<file path="config.mk">
export PLATFORM = ihp-sg13g2
export DESIGN_NAME = fetch_ctrl
export DESIGN_NICKNAME = d
export VERILOG_FILES = /design/src/rtl/params_pkg.sv /design/src/rtl/fetch_ctrl.sv
export SDC_FILE = /design/constraint.sdc
export NUM_CORES = 1
export LEC_CHECK = 0
export ABC_AREA = 0
export BUFFER_PORTS_ARGS = -buffer_cell sg13g2_buf_4
export CAP_MARGIN = 20
export CORE_AREA = 18 18 136 139
export CTS_CLUSTER_DIAMETER = 100
export DETAILED_ROUTE_END_ITERATION = 6
export DIE_AREA = 0 0 154 157
export GPL_TIMING_DRIVEN = 0
export SLEW_MARGIN = 10
export SYNTH_ARGS = -nofsm -noshare
export SYNTH_HDL_FRONTEND = slang
export SYNTH_SLANG_ARGS = --single-unit
</file>
<file path="constraint.sdc">
create_clock -name clk_i -period 2.68 [get_ports clk_i]
set_input_delay 0.402 -clock clk_i [delete_from_list [all_inputs] [get_ports clk_i]]
set_output_delay 0.402 -clock clk_i [all_outputs]
set_load 0.005 [all_outputs]
</file>
<file path="src/rtl/params_pkg.sv">
// rtl/params_pkg.sv - shared width defaults for the fetch path
package params_pkg;
    localparam int ADDR_WIDTH = 8;
    localparam int DATA_WIDTH = 32;
endpackage

</file>
<file path="src/rtl/fetch_ctrl.sv">
// rtl/fetch_ctrl.sv - instruction fetch sequencer: PC, imem address, instruction register, valid/ready
//
// Purpose: owns the program counter, drives the combinational imem word
// address from the PC register, latches the returned word and hands it to
// decode over a valid/ready handshake. Accepts PC redirects (flush) and halt.
//
// Optional feature macro: FETCH_PERF_EN (adds fetch_cnt_o / stall_cnt_o).
//
// Ports:
//   clk_i, rst_i            clock, synchronous active-high reset
//   en_i                    start/continue fetching from IDLE
//   halt_i                  stop issuing fetches, return to IDLE
//   imem_addr_o/imem_instr_i  imem word address / combinational read data
//   instr_o, pc_o, valid_o  latched instruction, its address, unconsumed flag
//   ready_i                 decode accepts instr_o this cycle
//   redirect_i, redirect_pc_i  load new PC and flush the held instruction
//   fetch_cnt_o, stall_cnt_o   saturating perf counters (FETCH_PERF_EN only)
module fetch_ctrl #(
    parameter int                    ADDR_WIDTH = params_pkg::ADDR_WIDTH,
    parameter int                    DATA_WIDTH = params_pkg::DATA_WIDTH,
    parameter logic [ADDR_WIDTH-1:0] RESET_PC   = '0
) (
    input  logic                  clk_i,
    input  logic                  rst_i,
    input  logic                  en_i,
    input  logic                  halt_i,
    output logic [ADDR_WIDTH-1:0] imem_addr_o,
    input  logic [DATA_WIDTH-1:0] imem_instr_i,
    output logic [DATA_WIDTH-1:0] instr_o,
    output logic [ADDR_WIDTH-1:0] pc_o,
    output logic                  valid_o,
    input  logic                  ready_i,
    input  logic                  redirect_i,
`ifdef FETCH_PERF_EN
    input  logic [ADDR_WIDTH-1:0] redirect_pc_i,
    output logic [31:0]           fetch_cnt_o,
    output logic [31:0]           stall_cnt_o
`else
    input  logic [ADDR_WIDTH-1:0] redirect_pc_i
`endif
);

    typedef enum logic [1:0] {
        ST_IDLE  = 2'd0,
        ST_FETCH = 2'd1,
        ST_HOLD  = 2'd2
    } state_t;

    state_t                  state_q, state_d;
    logic [ADDR_WIDTH-1:0]   pc_q, pc_d;
    logic [DATA_WIDTH-1:0]   instr_q, instr_d;
    logic [ADDR_WIDTH-1:0]   pco_q, pco_d;
    logic                    valid_q, valid_d;
    logic                    capture;
    logic                    transfer;

    assign transfer    = valid_q && ready_i;
    assign imem_addr_o = pc_q;
    assign instr_o     = instr_q;
    assign pc_o        = pco_q;
    assign valid_o     = valid_q;

    always_comb begin
        state_d = state_q;
        pc_d    = pc_q;
        instr_d = instr_q;
        pco_d   = pco_q;
        valid_d = valid_q;
        capture = 1'b0;

        if (redirect_i) begin
            // A transfer in the same cycle is simply consumed; the flush wins.
            pc_d    = redirect_pc_i;
            valid_d = 1'b0;
            state_d = (halt_i || state_q == ST_IDLE) ? ST_IDLE : ST_FETCH;
        end else if (halt_i && state_q != ST_IDLE) begin
            // An unconsumed instruction survives the halt and waits in IDLE.
            if (transfer) begin
                valid_d = 1'b0;
            end
            state_d = ST_IDLE;
        end else begin
            unique case (state_q)
                ST_IDLE: begin
                    if (transfer) begin
                        valid_d = 1'b0;
                    end
                    if (en_i && !halt_i && !valid_q) begin
                        state_d = ST_FETCH;
                    end
                end
                ST_FETCH: begin
                    capture = 1'b1;
                    state_d = ST_HOLD;
                end
                ST_HOLD: begin
                    if (transfer) begin
                        capture = 1'b1;
                    end
                end
                default: begin
                    state_d = ST_IDLE;
                end
            endcase
        end

        if (capture) begin
            instr_d = imem_instr_i;
            pco_d   = pc_q;
            pc_d    = pc_q + ADDR_WIDTH'(1);
            valid_d = 1'b1;
        end
    end

    always_ff @(posedge clk_i) begin
        if (rst_i) begin
            state_q <= ST_IDLE;
            pc_q    <= RESET_PC;
            instr_q <= '0;
            pco_q   <= '0;
            valid_q <= 1'b0;
        end else begin
            state_q <= state_d;
            pc_q    <= pc_d;
            instr_q <= instr_d;
            pco_q   <= pco_d;
            valid_q <= valid_d;
        end
    end

`ifdef FETCH_PERF_EN
    logic [31:0] fetch_cnt_q, fetch_cnt_d;
    logic [31:0] stall_cnt_q, stall_cnt_d;

    always_comb begin
        fetch_cnt_d = fetch_cnt_q;
        stall_cnt_d = stall_cnt_q;
        if (capture && fetch_cnt_q != 32'hFFFF_FFFF) begin
            fetch_cnt_d = fetch_cnt_q + 32'd1;
        end
        if (valid_q && !ready_i && stall_cnt_q != 32'hFFFF_FFFF) begin
            stall_cnt_d = stall_cnt_q + 32'd1;
        end
    end

    always_ff @(posedge clk_i) begin
        if (rst_i) begin
            fetch_cnt_q <= '0;
            stall_cnt_q <= '0;
        end else begin
            fetch_cnt_q <= fetch_cnt_d;
            stall_cnt_q <= stall_cnt_d;
        end
    end

    assign fetch_cnt_o = fetch_cnt_q;
    assign stall_cnt_o = stall_cnt_q;
`endif

endmodule

</file>
==> flow_summary.ini, run 1 <==
[finish]
area_growth_pct = 42.91
final_cell_mix = 104 x buf_4, 51 x dfrbpq_1, 51 x tiehi
drive_gt1_frac = 0.2848
diodes = 0
final_core_util = 0.4960
final_common_cell = buf_4
fin_nets = 503

[synth]
synth.area.top_cells = dfrbpq_1 52%, o21ai_1 8.7%, a21oi_1 8.5%
synthCells = 278
ys_seq_area_frac = 0.5224
synth_cell_type_count = 34
avgSynthCellArea_sq_um = 17.20
yosys.area.top_type = dfrbpq_1
yosysWarnings = 1
ys_seq_elements = 51
netlist_area_sq_um = 4783
yosysTopAreaCellShare = 0.5224

[timing]
fmax_mhz = 825.2
setup_viol = 0
timing.final.ws_setup_ns = 1.468
drv_fanout = 0
worstMarginPinSlew_ns = 0.2144
period_needed_ns = 1.212
tns_ns = 0
max_slew_margin = 0.9145
fin_worst_skew_ns = 0.003114
slew_violations = 0
rsz0062_at_grt = false
report.final.hold_viol_count = 0
fin_crit_sh = 0.4522

[grt]
grt_max_degree = 9
grt_pass1_vias = 2764
grt_pass1_wl_microns = 18240
grt_overflow_total = 0
track_usage = 0.06781
antenna_found_initial = 0

[clock_network]
clock_sinks = 51
cts_buffers = 9
ctsHoldBuffers = 0
htreeDepth = 3
clkSlewWorstSetupHoldPaths_ns = 0.05
cts_tree = built
clock_latency_ns = 0.24
post-cts-setup-buffers = 0
cts_root_buf = buf_4
postCtsResizedCells = 0
cts_max_path_buffers = 2

[status]
status = completed

[die]
ios = 95
initial_core_util = 0.3471
tapCellCount = 0
die_x_microns = 154
die-area_sq_um = 24180
fp.dieH_microns = 157
core_sq_um = 13780
fp-row-count = 31

[critical_path]
required_ns = 2.81
path_class = flop to flop
r2r_cells = 7
path_max_fanout = 8
cp_data_arrival_time_ns = 1.35
end_kind = flop
worst_setup_path_start_kind = flop

[job]
max_cap_viol_count = 0

[power_and_ir_drop]
power.density_nw_per_um2 = 218.6
p_leak_uw = 0.4794
ir_drop_v = 0.002887

[detailed_routing]
wire_per_inst_microns = 25.18
wirelength_microns = 11580
drt-initial-drc-count = 92
num_vias = 2530
dr.pass1.iters = 4
viasPerCell = 5.500
antenna_left = 0
drc_errors = 0

[place]
place_hpwl_microns = 9391
place_congestion = 0.4967
pre_cts_ws_ns = 1.247
port_buffers = 93

[worst_hold_path]
min_path_cells = 2
holdCritPathClass = flop to flop
==> worst paths after layout <==
| kind | startpoint | to | slack (ns) |
|---|---|---|---|
| worst max-delay path | state_q[1] | imem_addr_o[0] | 1.47 |
| worst min-delay path | instr_o[13] | instr_o[13] | 0.31 |
| worst max register to register | state_q[1] | imem_addr_o[0] | 1.47 |
| worst min register to register | instr_o[13] | instr_o[13] | 0.31 |
==> per-stage QoR <==
stage / power (uW) / cell area, sq um / hold WS, ns / std cells
4_1_cts: 1504 / 6835 / 0.3125 / 460
3_3_place_gp: 1197 / 6496 / 0.2983 / 421
5_1_grt: 1546 / 6835 / 0.3101 / 460
2_1_floorplan: 1127 / 5146 / 0.2931 / 328
6_report: 1494 / 6835 / 0.3115 / 460
3_5_place_dp: 1205 / 6677 / 0.2988 / 446
==> metal layers <==
layer	track usage	part of all wire	vias up	wire length (microns)
Metal5	0	0	-	0
Metal4	0	0.012	0	137
Metal3	0.1122	0.47	26	5476
Metal2	0.1658	0.52	1155	5969
Metal1	-	-	1349	-
==> where the power goes <==
group          total [uW]  internal, uW  switching, uW
sequential           1050          1040           9.55
clock                 303           130            173
combinational         141          73.3           67.3
==> sequential cells by signal, summed over array words and instances (netlist names) <==
register     flops
instr_o         32
valid_o          1
state_q          2
imem_addr_o      8
pc_o             8
==> cell usage after synthesis, drive strengths merged <==
cell type	number
dfrbpq	51
a21oi	46
o21ai	46
nand3	41
buf	28
nor2	10
inv	7
nand2	7
nor3	7
and4	6
nor4	5
nor2b	4
or2	4
a22oi	3
and2	3
nand4	3
nand2b	2
a21o	1
and3	1
or3	1
tiehi	1
xnor2	1
==> layout make-up <==
type,instances,area (sq um)
plain buffers,28,410.1
clock buffers,9,130.6
clock inverters,5,27.22
fillers,808,6946
inverters,7,38.10
multi-input cells,191,1829
flip-flops and latches,51,2498
tie cells,51,370.1
repair buffers,118,1531
==> cells by family (layout without fill, tap and decap cells) <==
family                    count (synthesis)  after routing  synth area share
AOI/OAI and AO/OA                        96             96            0.1855
and+or+nand+nor                          94             94            0.1939
DFF                                      51             51            0.5224
buffers and inverters                    35            167           0.09370
other                                     1             51          0.001517
xor gates and xnor gates                  1              1          0.003035
==> critical path, stage by stage, from the launching register on <==
cell      delay, ns
dfrbpq_1       0.24
and2_1         0.12
a21o_2         0.12
buf_8          0.09
buf_16         0.07
buf_1          0.17
nand3_1        0.17
and4_1         0.12
Power figures use the tool's default switching activity.
==> run 2: changes to the inputs <==
--- a/config.mk
+++ b/config.mk
@@ -5,13 +5,13 @@
 export SDC_FILE = /design/constraint.sdc
 export NUM_CORES = 1
 export LEC_CHECK = 0
-export ABC_AREA = 0
+export ABC_AREA = 1
 export BUFFER_PORTS_ARGS = -buffer_cell sg13g2_buf_4
 export CAP_MARGIN = 20
-export CORE_AREA = 18 18 136 139
+export CORE_AREA = 18 18 131 134
 export CTS_CLUSTER_DIAMETER = 100
 export DETAILED_ROUTE_END_ITERATION = 6
-export DIE_AREA = 0 0 154 157
+export DIE_AREA = 0 0 149 152
 export GPL_TIMING_DRIVEN = 0
 export SLEW_MARGIN = 10
 export SYNTH_ARGS = -nofsm -noshare
==> constraint.sdc (replaced) <==
create_clock -name clk_i -period 1.11 [get_ports clk_i]
set_input_delay 0.1665 -clock clk_i [delete_from_list [all_inputs] [get_ports clk_i]]
set_output_delay 0.1665 -clock clk_i [all_outputs]
set_load 0.005 [all_outputs]
==> run 2 against run 1 <==
Net effect:
- the run now ends with setup timing unresolved
- first-iteration DRC count is 6.5% lower
- worst setup slack worse by 1.5 ns
- critical path depth is 4 higher
- area after synthesis is 9.1% lower
- final area is 2.3% higher
- utilization is 5.3 points higher
- register-to-register slack worse by 1.5 ns
- synthesized cell count is 4.7% lower
- critical path type unchanged
==> flow_summary.ini, run 2 <==
[critical_path]
required_ns = 1.23
cp_slowest_stage_delay_ns = 0.20
crit_chain = inv_2 > nor2_2 > nand3_1 > nand2_2 > buf_8 > buf_16 > buf_16 > buf_16 > buf_16 > buf_16 > a21oi_2
r2r-start = state_q[1]
cp_data_arrival_time_ns = 1.27
cpMaxStageDelayCell = dfrbpq_2
path_class = flop to flop
path_max_fanout = 8
end_kind = flop
crit_start = state_q[1]
r2r_slack_ns = -0.04
r2r-end = pc_o[5]
worst_setup_path_start_kind = flop
r2r_cells = 11
crit_top_cell = buf_16

[die]
die_x_microns = 149
fp.dieH_microns = 152
fp-row-count = 30
initial_core_util = 0.3415
tapCellCount = 0
core_sq_um = 12740
ios = 95
die-area_sq_um = 22650

[grt]
track_usage = 0.06552
grt_overflow_total = 0
grt_pass1_wl_microns = 16390
antenna_found_initial = 0
grt_pass1_vias = 2337
grt_max_degree = 9

[timing]
fin_crit_sh = 1.036
fin_worst_skew_ns = 0.006880
drv_fanout = 0
worstMarginPinSlew_ns = 0.1996
fmax_mhz = 870.0
whs_ns = 0.08679
timing.final.ws_setup_ns = -0.03945
period_needed_ns = 1.149
tns_ns = -0.2828
report.final.hold_viol_count = 0
setup_viol = 9
slew_violations = 0
rsz0062_at_grt = true
max_slew_margin = 0.9204

[clock_network]
cts_max_path_buffers = 2
htreeDepth = 3
clkSlewWorstSetupHoldPaths_ns = 0.05
clock_sinks = 51
cts_root_buf = buf_4
ctsHoldBuffers = 0
cts_tree = built
clock_latency_ns = 0.24
cts_buffers = 9

[finish]
final_common_cell = buf_4
final_cell_mix = 102 x buf_4, 52 x inv_1, 51 x tiehi
area_growth_pct = 60.74
diodes = 0
regArea_sq_um = 2508
multiInputGateArea_sq_um = 1408
largest_reg_flops = 32
final_core_util = 0.5489
drive_gt1_frac = 0.3428
nFillCells = 732
final_area_sq_um = 6991
fin_nets = 501

[synth]
yosysTopAreaCellShare = 0.5745
yosys-mux-area-fraction = 0
netlist_area_sq_um = 4349
synth_flop_cell = dfrbpq_1
avgSynthCellArea_sq_um = 16.41
synth_compound_area_frac = 0.2002
synth.area.top_cells = dfrbpq_1 57%, a21oi_1 10%, o21ai_1 9.2%
synth_comb_area_leader = compound AO/OA/AOI/OAI gates
synth_simple_gate_area_share = 0.1014
synthCells = 265
ys_seq_area_frac = 0.5745
ys_seq_elements = 51
synth_cell_type_count = 21
yosysWarnings = 1
synth_most_common_cell = dfrbpq_1
synth_xor_area_frac = 0.003338
yosys.area.top_type = dfrbpq_1
yosys-top-cells-count = 51 x dfrbpq_1, 49 x inv_1, 48 x a21oi_1, 44 x o21ai_1, 13 x nand2_1

[power_and_ir_drop]
p_leak_uw = 0.4121
power.density_nw_per_um2 = 529.2
ir_drop_v = 0.01219

[detailed_routing]
wl_metal2_microns = 6213
dr_wl_metal4_microns = 136
drc_errors = 0
drt-initial-drc-count = 86
wire_per_inst_microns = 23.45
antenna_left = 0
viasPerCell = 4.976
dr_wl_metal3_microns = 4391
dr.pass1.iters = 4
num_vias = 2279
wirelength_microns = 10740

[place]
dpl_cell_area_sq_um = 6156
port_buffers = 92
place_hpwl_microns = 8197
place_congestion = 0.5219
pre_cts_ws_ns = -0.9370

[worst_hold_path]
holdCritPathClass = primary input to flop
min_path_cells = 3
hold_start = imem_instr_i[31]
min_to = instr_o[31]

[status]
status = finished, violations left
violations = setup timing

[job]
max_cap_viol_count = 0
## run 2: how the worst max path moves through the flow
stage                                end  cells after the start
after global routing             pc_o[2]                     11
after floorplan           imem_addr_o[4]                      8
after CTS                        pc_o[2]                     10
after global placement           pc_o[0]                      8
final                            pc_o[5]                     11
after detailed placement     instr_o[30]                     12
## run 2: what timing repair did
| action | in CTS | in global routing |
|---|---|---|
| setup buffers | 14 | 10 |
| resized for setup | 23 | 46 |
| pin swaps | 3 | 18 |
| setup endpoints to repair | 43 | 43 |
## run 2: kinds of logic after synthesis
family,count (synthesis)
xor gates and xnor gates,1
buffers and inverters,65
and+or+nand+nor,52
AOI/OAI and AO/OA,95
DFF,51
other,1
## run 2: metrics by stage
stage | std cells | power [uW]
5_1_grt | 458 | 3858
6_report | 458 | 3699
3_3_place_gp | 407 | 2935
3_5_place_dp | 422 | 2948
2_1_floorplan | 315 | 2744
4_1_cts | 450 | 3698
## run 2: area by class of cell
class	instances	area share
Buffer	15	0.05035
Clock buffer	9	0.01869
Clock inverter	5	0.003893
Inverter	50	0.04023
Multi-Input combinational cell	148	0.2014
Sequential cell	51	0.3587
Tie cell	51	0.05295
Timing Repair Buffer	129	0.2738
## run 2: worst max-delay path, delay by kind of cell (launching register included)
kind / cells / cell delay (ns)
AO/OA/AOI/OAI: 1 / 0.05
buffers and inverters: 7 / 0.48
AND/OR/NAND/NOR: 3 / 0.31
flip-flops: 1 / 0.20
## run 2: layer usage
metal / vias up / share of wire / GRT usage
Metal1: 1233 / - / -
Metal2: 1016 / 0.58 / 0.1754
Metal3: 30 / 0.41 / 0.09488
Metal4: 0 / 0.013 / 0
Metal5: - / 0 / 0
## run 2: where the power goes
part | internal (uW) | switching, uW
registers | 2560 | 28.1
logic | 225 | 163
clock network | 313 | 414
total | 3090 | 605
==> run 3: changes to the inputs <==
--- a/config.mk
+++ b/config.mk
@@ -9,10 +9,12 @@
 export BUFFER_PORTS_ARGS = -buffer_cell sg13g2_buf_4
 export CAP_MARGIN = 20
 export CORE_AREA = 18 18 131 134
+export CTS_BUF_LIST = sg13g2_buf_4 sg13g2_buf_8
 export CTS_CLUSTER_DIAMETER = 100
 export DETAILED_ROUTE_END_ITERATION = 6
 export DIE_AREA = 0 0 149 152
 export GPL_TIMING_DRIVEN = 0
+export PLACE_DENSITY_LB_ADDON = 0.05
 export SLEW_MARGIN = 10
 export SYNTH_ARGS = -nofsm -noshare
 export SYNTH_HDL_FRONTEND = slang
==> run 3 against run 2 <==
Net effect:
- the flow now finishes without violations
- final area fell by 3.7%
- count of clock-buffer cells in the layout is the same
- routed wire length is 5.7% lower
- largest cell class unchanged
- highest routed layer unchanged
==> flow_summary.ini, run 3 (same netlist as run 2, synthesis figures left out) <==
[detailed_routing]
antenna_left = 0
dr.pass1.iters = 4
wirelength_microns = 10130
dr_wl_metal4_microns = 55
wire_per_inst_microns = 22.67
viasPerCell = 4.781
wl_metal2_microns = 5483
drt-initial-drc-count = 99
drc_errors = 0
num_vias = 2137
dr_wl_metal3_microns = 4593

[die]
initial_core_util = 0.3415
die_x_microns = 149
die-area_sq_um = 22650
core_sq_um = 12740
fp-row-count = 30
fp.dieH_microns = 152
ios = 95
tapCellCount = 0

[grt]
grt_max_degree = 9
grt_pass1_vias = 2233
grt_overflow_total = 0
grt_pass1_wl_microns = 15060
antenna_found_initial = 0
track_usage = 0.06002

[power_and_ir_drop]
swShare = 0.1613
p_switching_uw = 592.7
pwr-share-comb = 0.098
intPower_uw = 3081
p_clk_frac = 0.198
seq_power_share = 0.704
p_leak_uw = 0.4269
p_total_uw = 3674
power.density_nw_per_um2 = 545.9
ir_drop_v = 0.004558

[place]
place_inst = 422
dpl_cell_area_sq_um = 6156
place_congestion = 0.5117
place_hpwl_microns = 7952
port_buffers = 92

[timing]
whs_ns = 0.09015
slew_violations = 0
tns_ns = 0
setup_viol = 0
report.final.hold_viol_count = 0
period_needed_ns = 1.082
fin_worst_skew_ns = 0.006561
worstMarginPinSlew_ns = 0.1832
fmax_mhz = 923.8
fin_crit_sh = 0.9752
max_slew_margin = 0.9269
rsz0062_at_grt = true
drv_fanout = 0

[status]
status = completed

[finish]
final_area_sq_um = 6730
finalNonFillerCells = 447
fin_nets = 490
final_cell_mix = 104 x buf_4, 52 x inv_1, 51 x tiehi
largest_reg_flops = 32
area_growth_pct = 54.74
diodes = 0
final_common_cell = buf_4
drive_gt1_frac = 0.3177

[critical_path]
path_class = flop to flop
worst_setup_path_start_kind = flop
cpMaxStageDelayCell = dfrbpq_2
required_ns = 1.22
r2r_cells = 11
cp_data_arrival_time_ns = 1.19
path_max_fanout = 8
r2r-end = pc_o[2]
r2r_slack_ns = 0.03
crit_top_cell = buf_16
crit_buf_inv = 7
crit_chain = inv_4 > nor2_2 > nand3_1 > nand2_2 > buf_8 > buf_16 > buf_16 > buf_16 > buf_16 > buf_16 > a21oi_1
cp_top_family = buffers and inverters
r2r-start = state_q[1]
cp_slowest_stage_delay_ns = 0.21
end_kind = flop

[clock_network]
cts_tree = built
ctsHoldBuffers = 0
htreeDepth = 3
clkSlewWorstSetupHoldPaths_ns = 0.05
clock_sinks = 51
cts_root_buf = buf_4
cts_buffers = 9
clock_latency_ns = 0.23
cts_max_path_buffers = 2

[worst_hold_path]
hold_start = imem_instr_i[24]
holdCritPathClass = primary input to flop
min_to = instr_o[24]
min_path_cells = 3

[job]
max_cap_viol_count = 0
-- run 3: how the worst max path moves through the flow --
| stage | endpoint | cells past startpoint | start | slack (ns) |
|---|---|---|---|---|
| after floorplan | imem_addr_o[4] | 8 | redirect_i | 0.15 |
| after global placement | instr_o[15] | 5 | rst_i | -0.006 |
| after detailed placement | instr_o[29] | 12 | redirect_i | -0.93 |
| after CTS | instr_o[2] | 11 | state_q[1] | 0.002 |
| after global routing | imem_addr_o[6] | 9 | imem_addr_o[1] | -0.04 |
| final | pc_o[2] | 11 | state_q[1] | 0.03 |
-- run 3: cell type report --
class                   count  area (sq um)
repair buffers            118          1771
plain buffers              15         286.7
inverters                  50         284.9
clock buffers               9         130.6
tie cells                  51         370.1
flip-flops and latches     51          2508
clock inverters             5         27.22
fillers                   735          6007
multi-input cells         148          1352
-- run 3: per-stage QoR --
step	worst slack (ns)	util
3_3_place_gp	-0.006225	0.4748
6_report	0.02752	0.5283
2_1_floorplan	0.1455	-
3_5_place_dp	-0.9262	0.4833
5_1_grt	-0.03886	0.5283
4_1_cts	0.002492	0.5094
-- run 3: repair_timing --
action / in CTS / in global routing
gates resized for setup: 26 / 24
pin swaps: 3 / 13
setup buffers: 5 / 6
setup endpoints to repair: 44 / 35
-- run 3: metal layers --
metal / global-route usage / share of wire / up-vias
Metal5: 0 / 0 / -
Metal4: 0 / 0.0054 / 0
Metal3: 0.09833 / 0.45 / 12
Metal2: 0.1463 / 0.54 / 911
Metal1: - / - / 1214
-- run 3: worst register-to-register path: stages (launching register included) --
cell	delay, ns
dfrbpq_2	0.21
inv_4	0.03
nor2_2	0.05
nand3_1	0.11
nand2_2	0.08
buf_8	0.09
buf_16	0.08
buf_16	0.07
buf_16	0.07
buf_16	0.07
buf_16	0.07
a21oi_1	0.05
-- run 3: power groups by stage --
stage | Sequential, uW | Combinational [uW] | Clock [uW]
2_1_floorplan | 2610 | 132 | 0
3_3_place_gp | 2620 | 319 | 0
3_5_place_dp | 2620 | 330 | 0
4_1_cts | 2580 | 345 | 769
5_1_grt | 2580 | 398 | 840
6_report | 2580 | 362 | 728
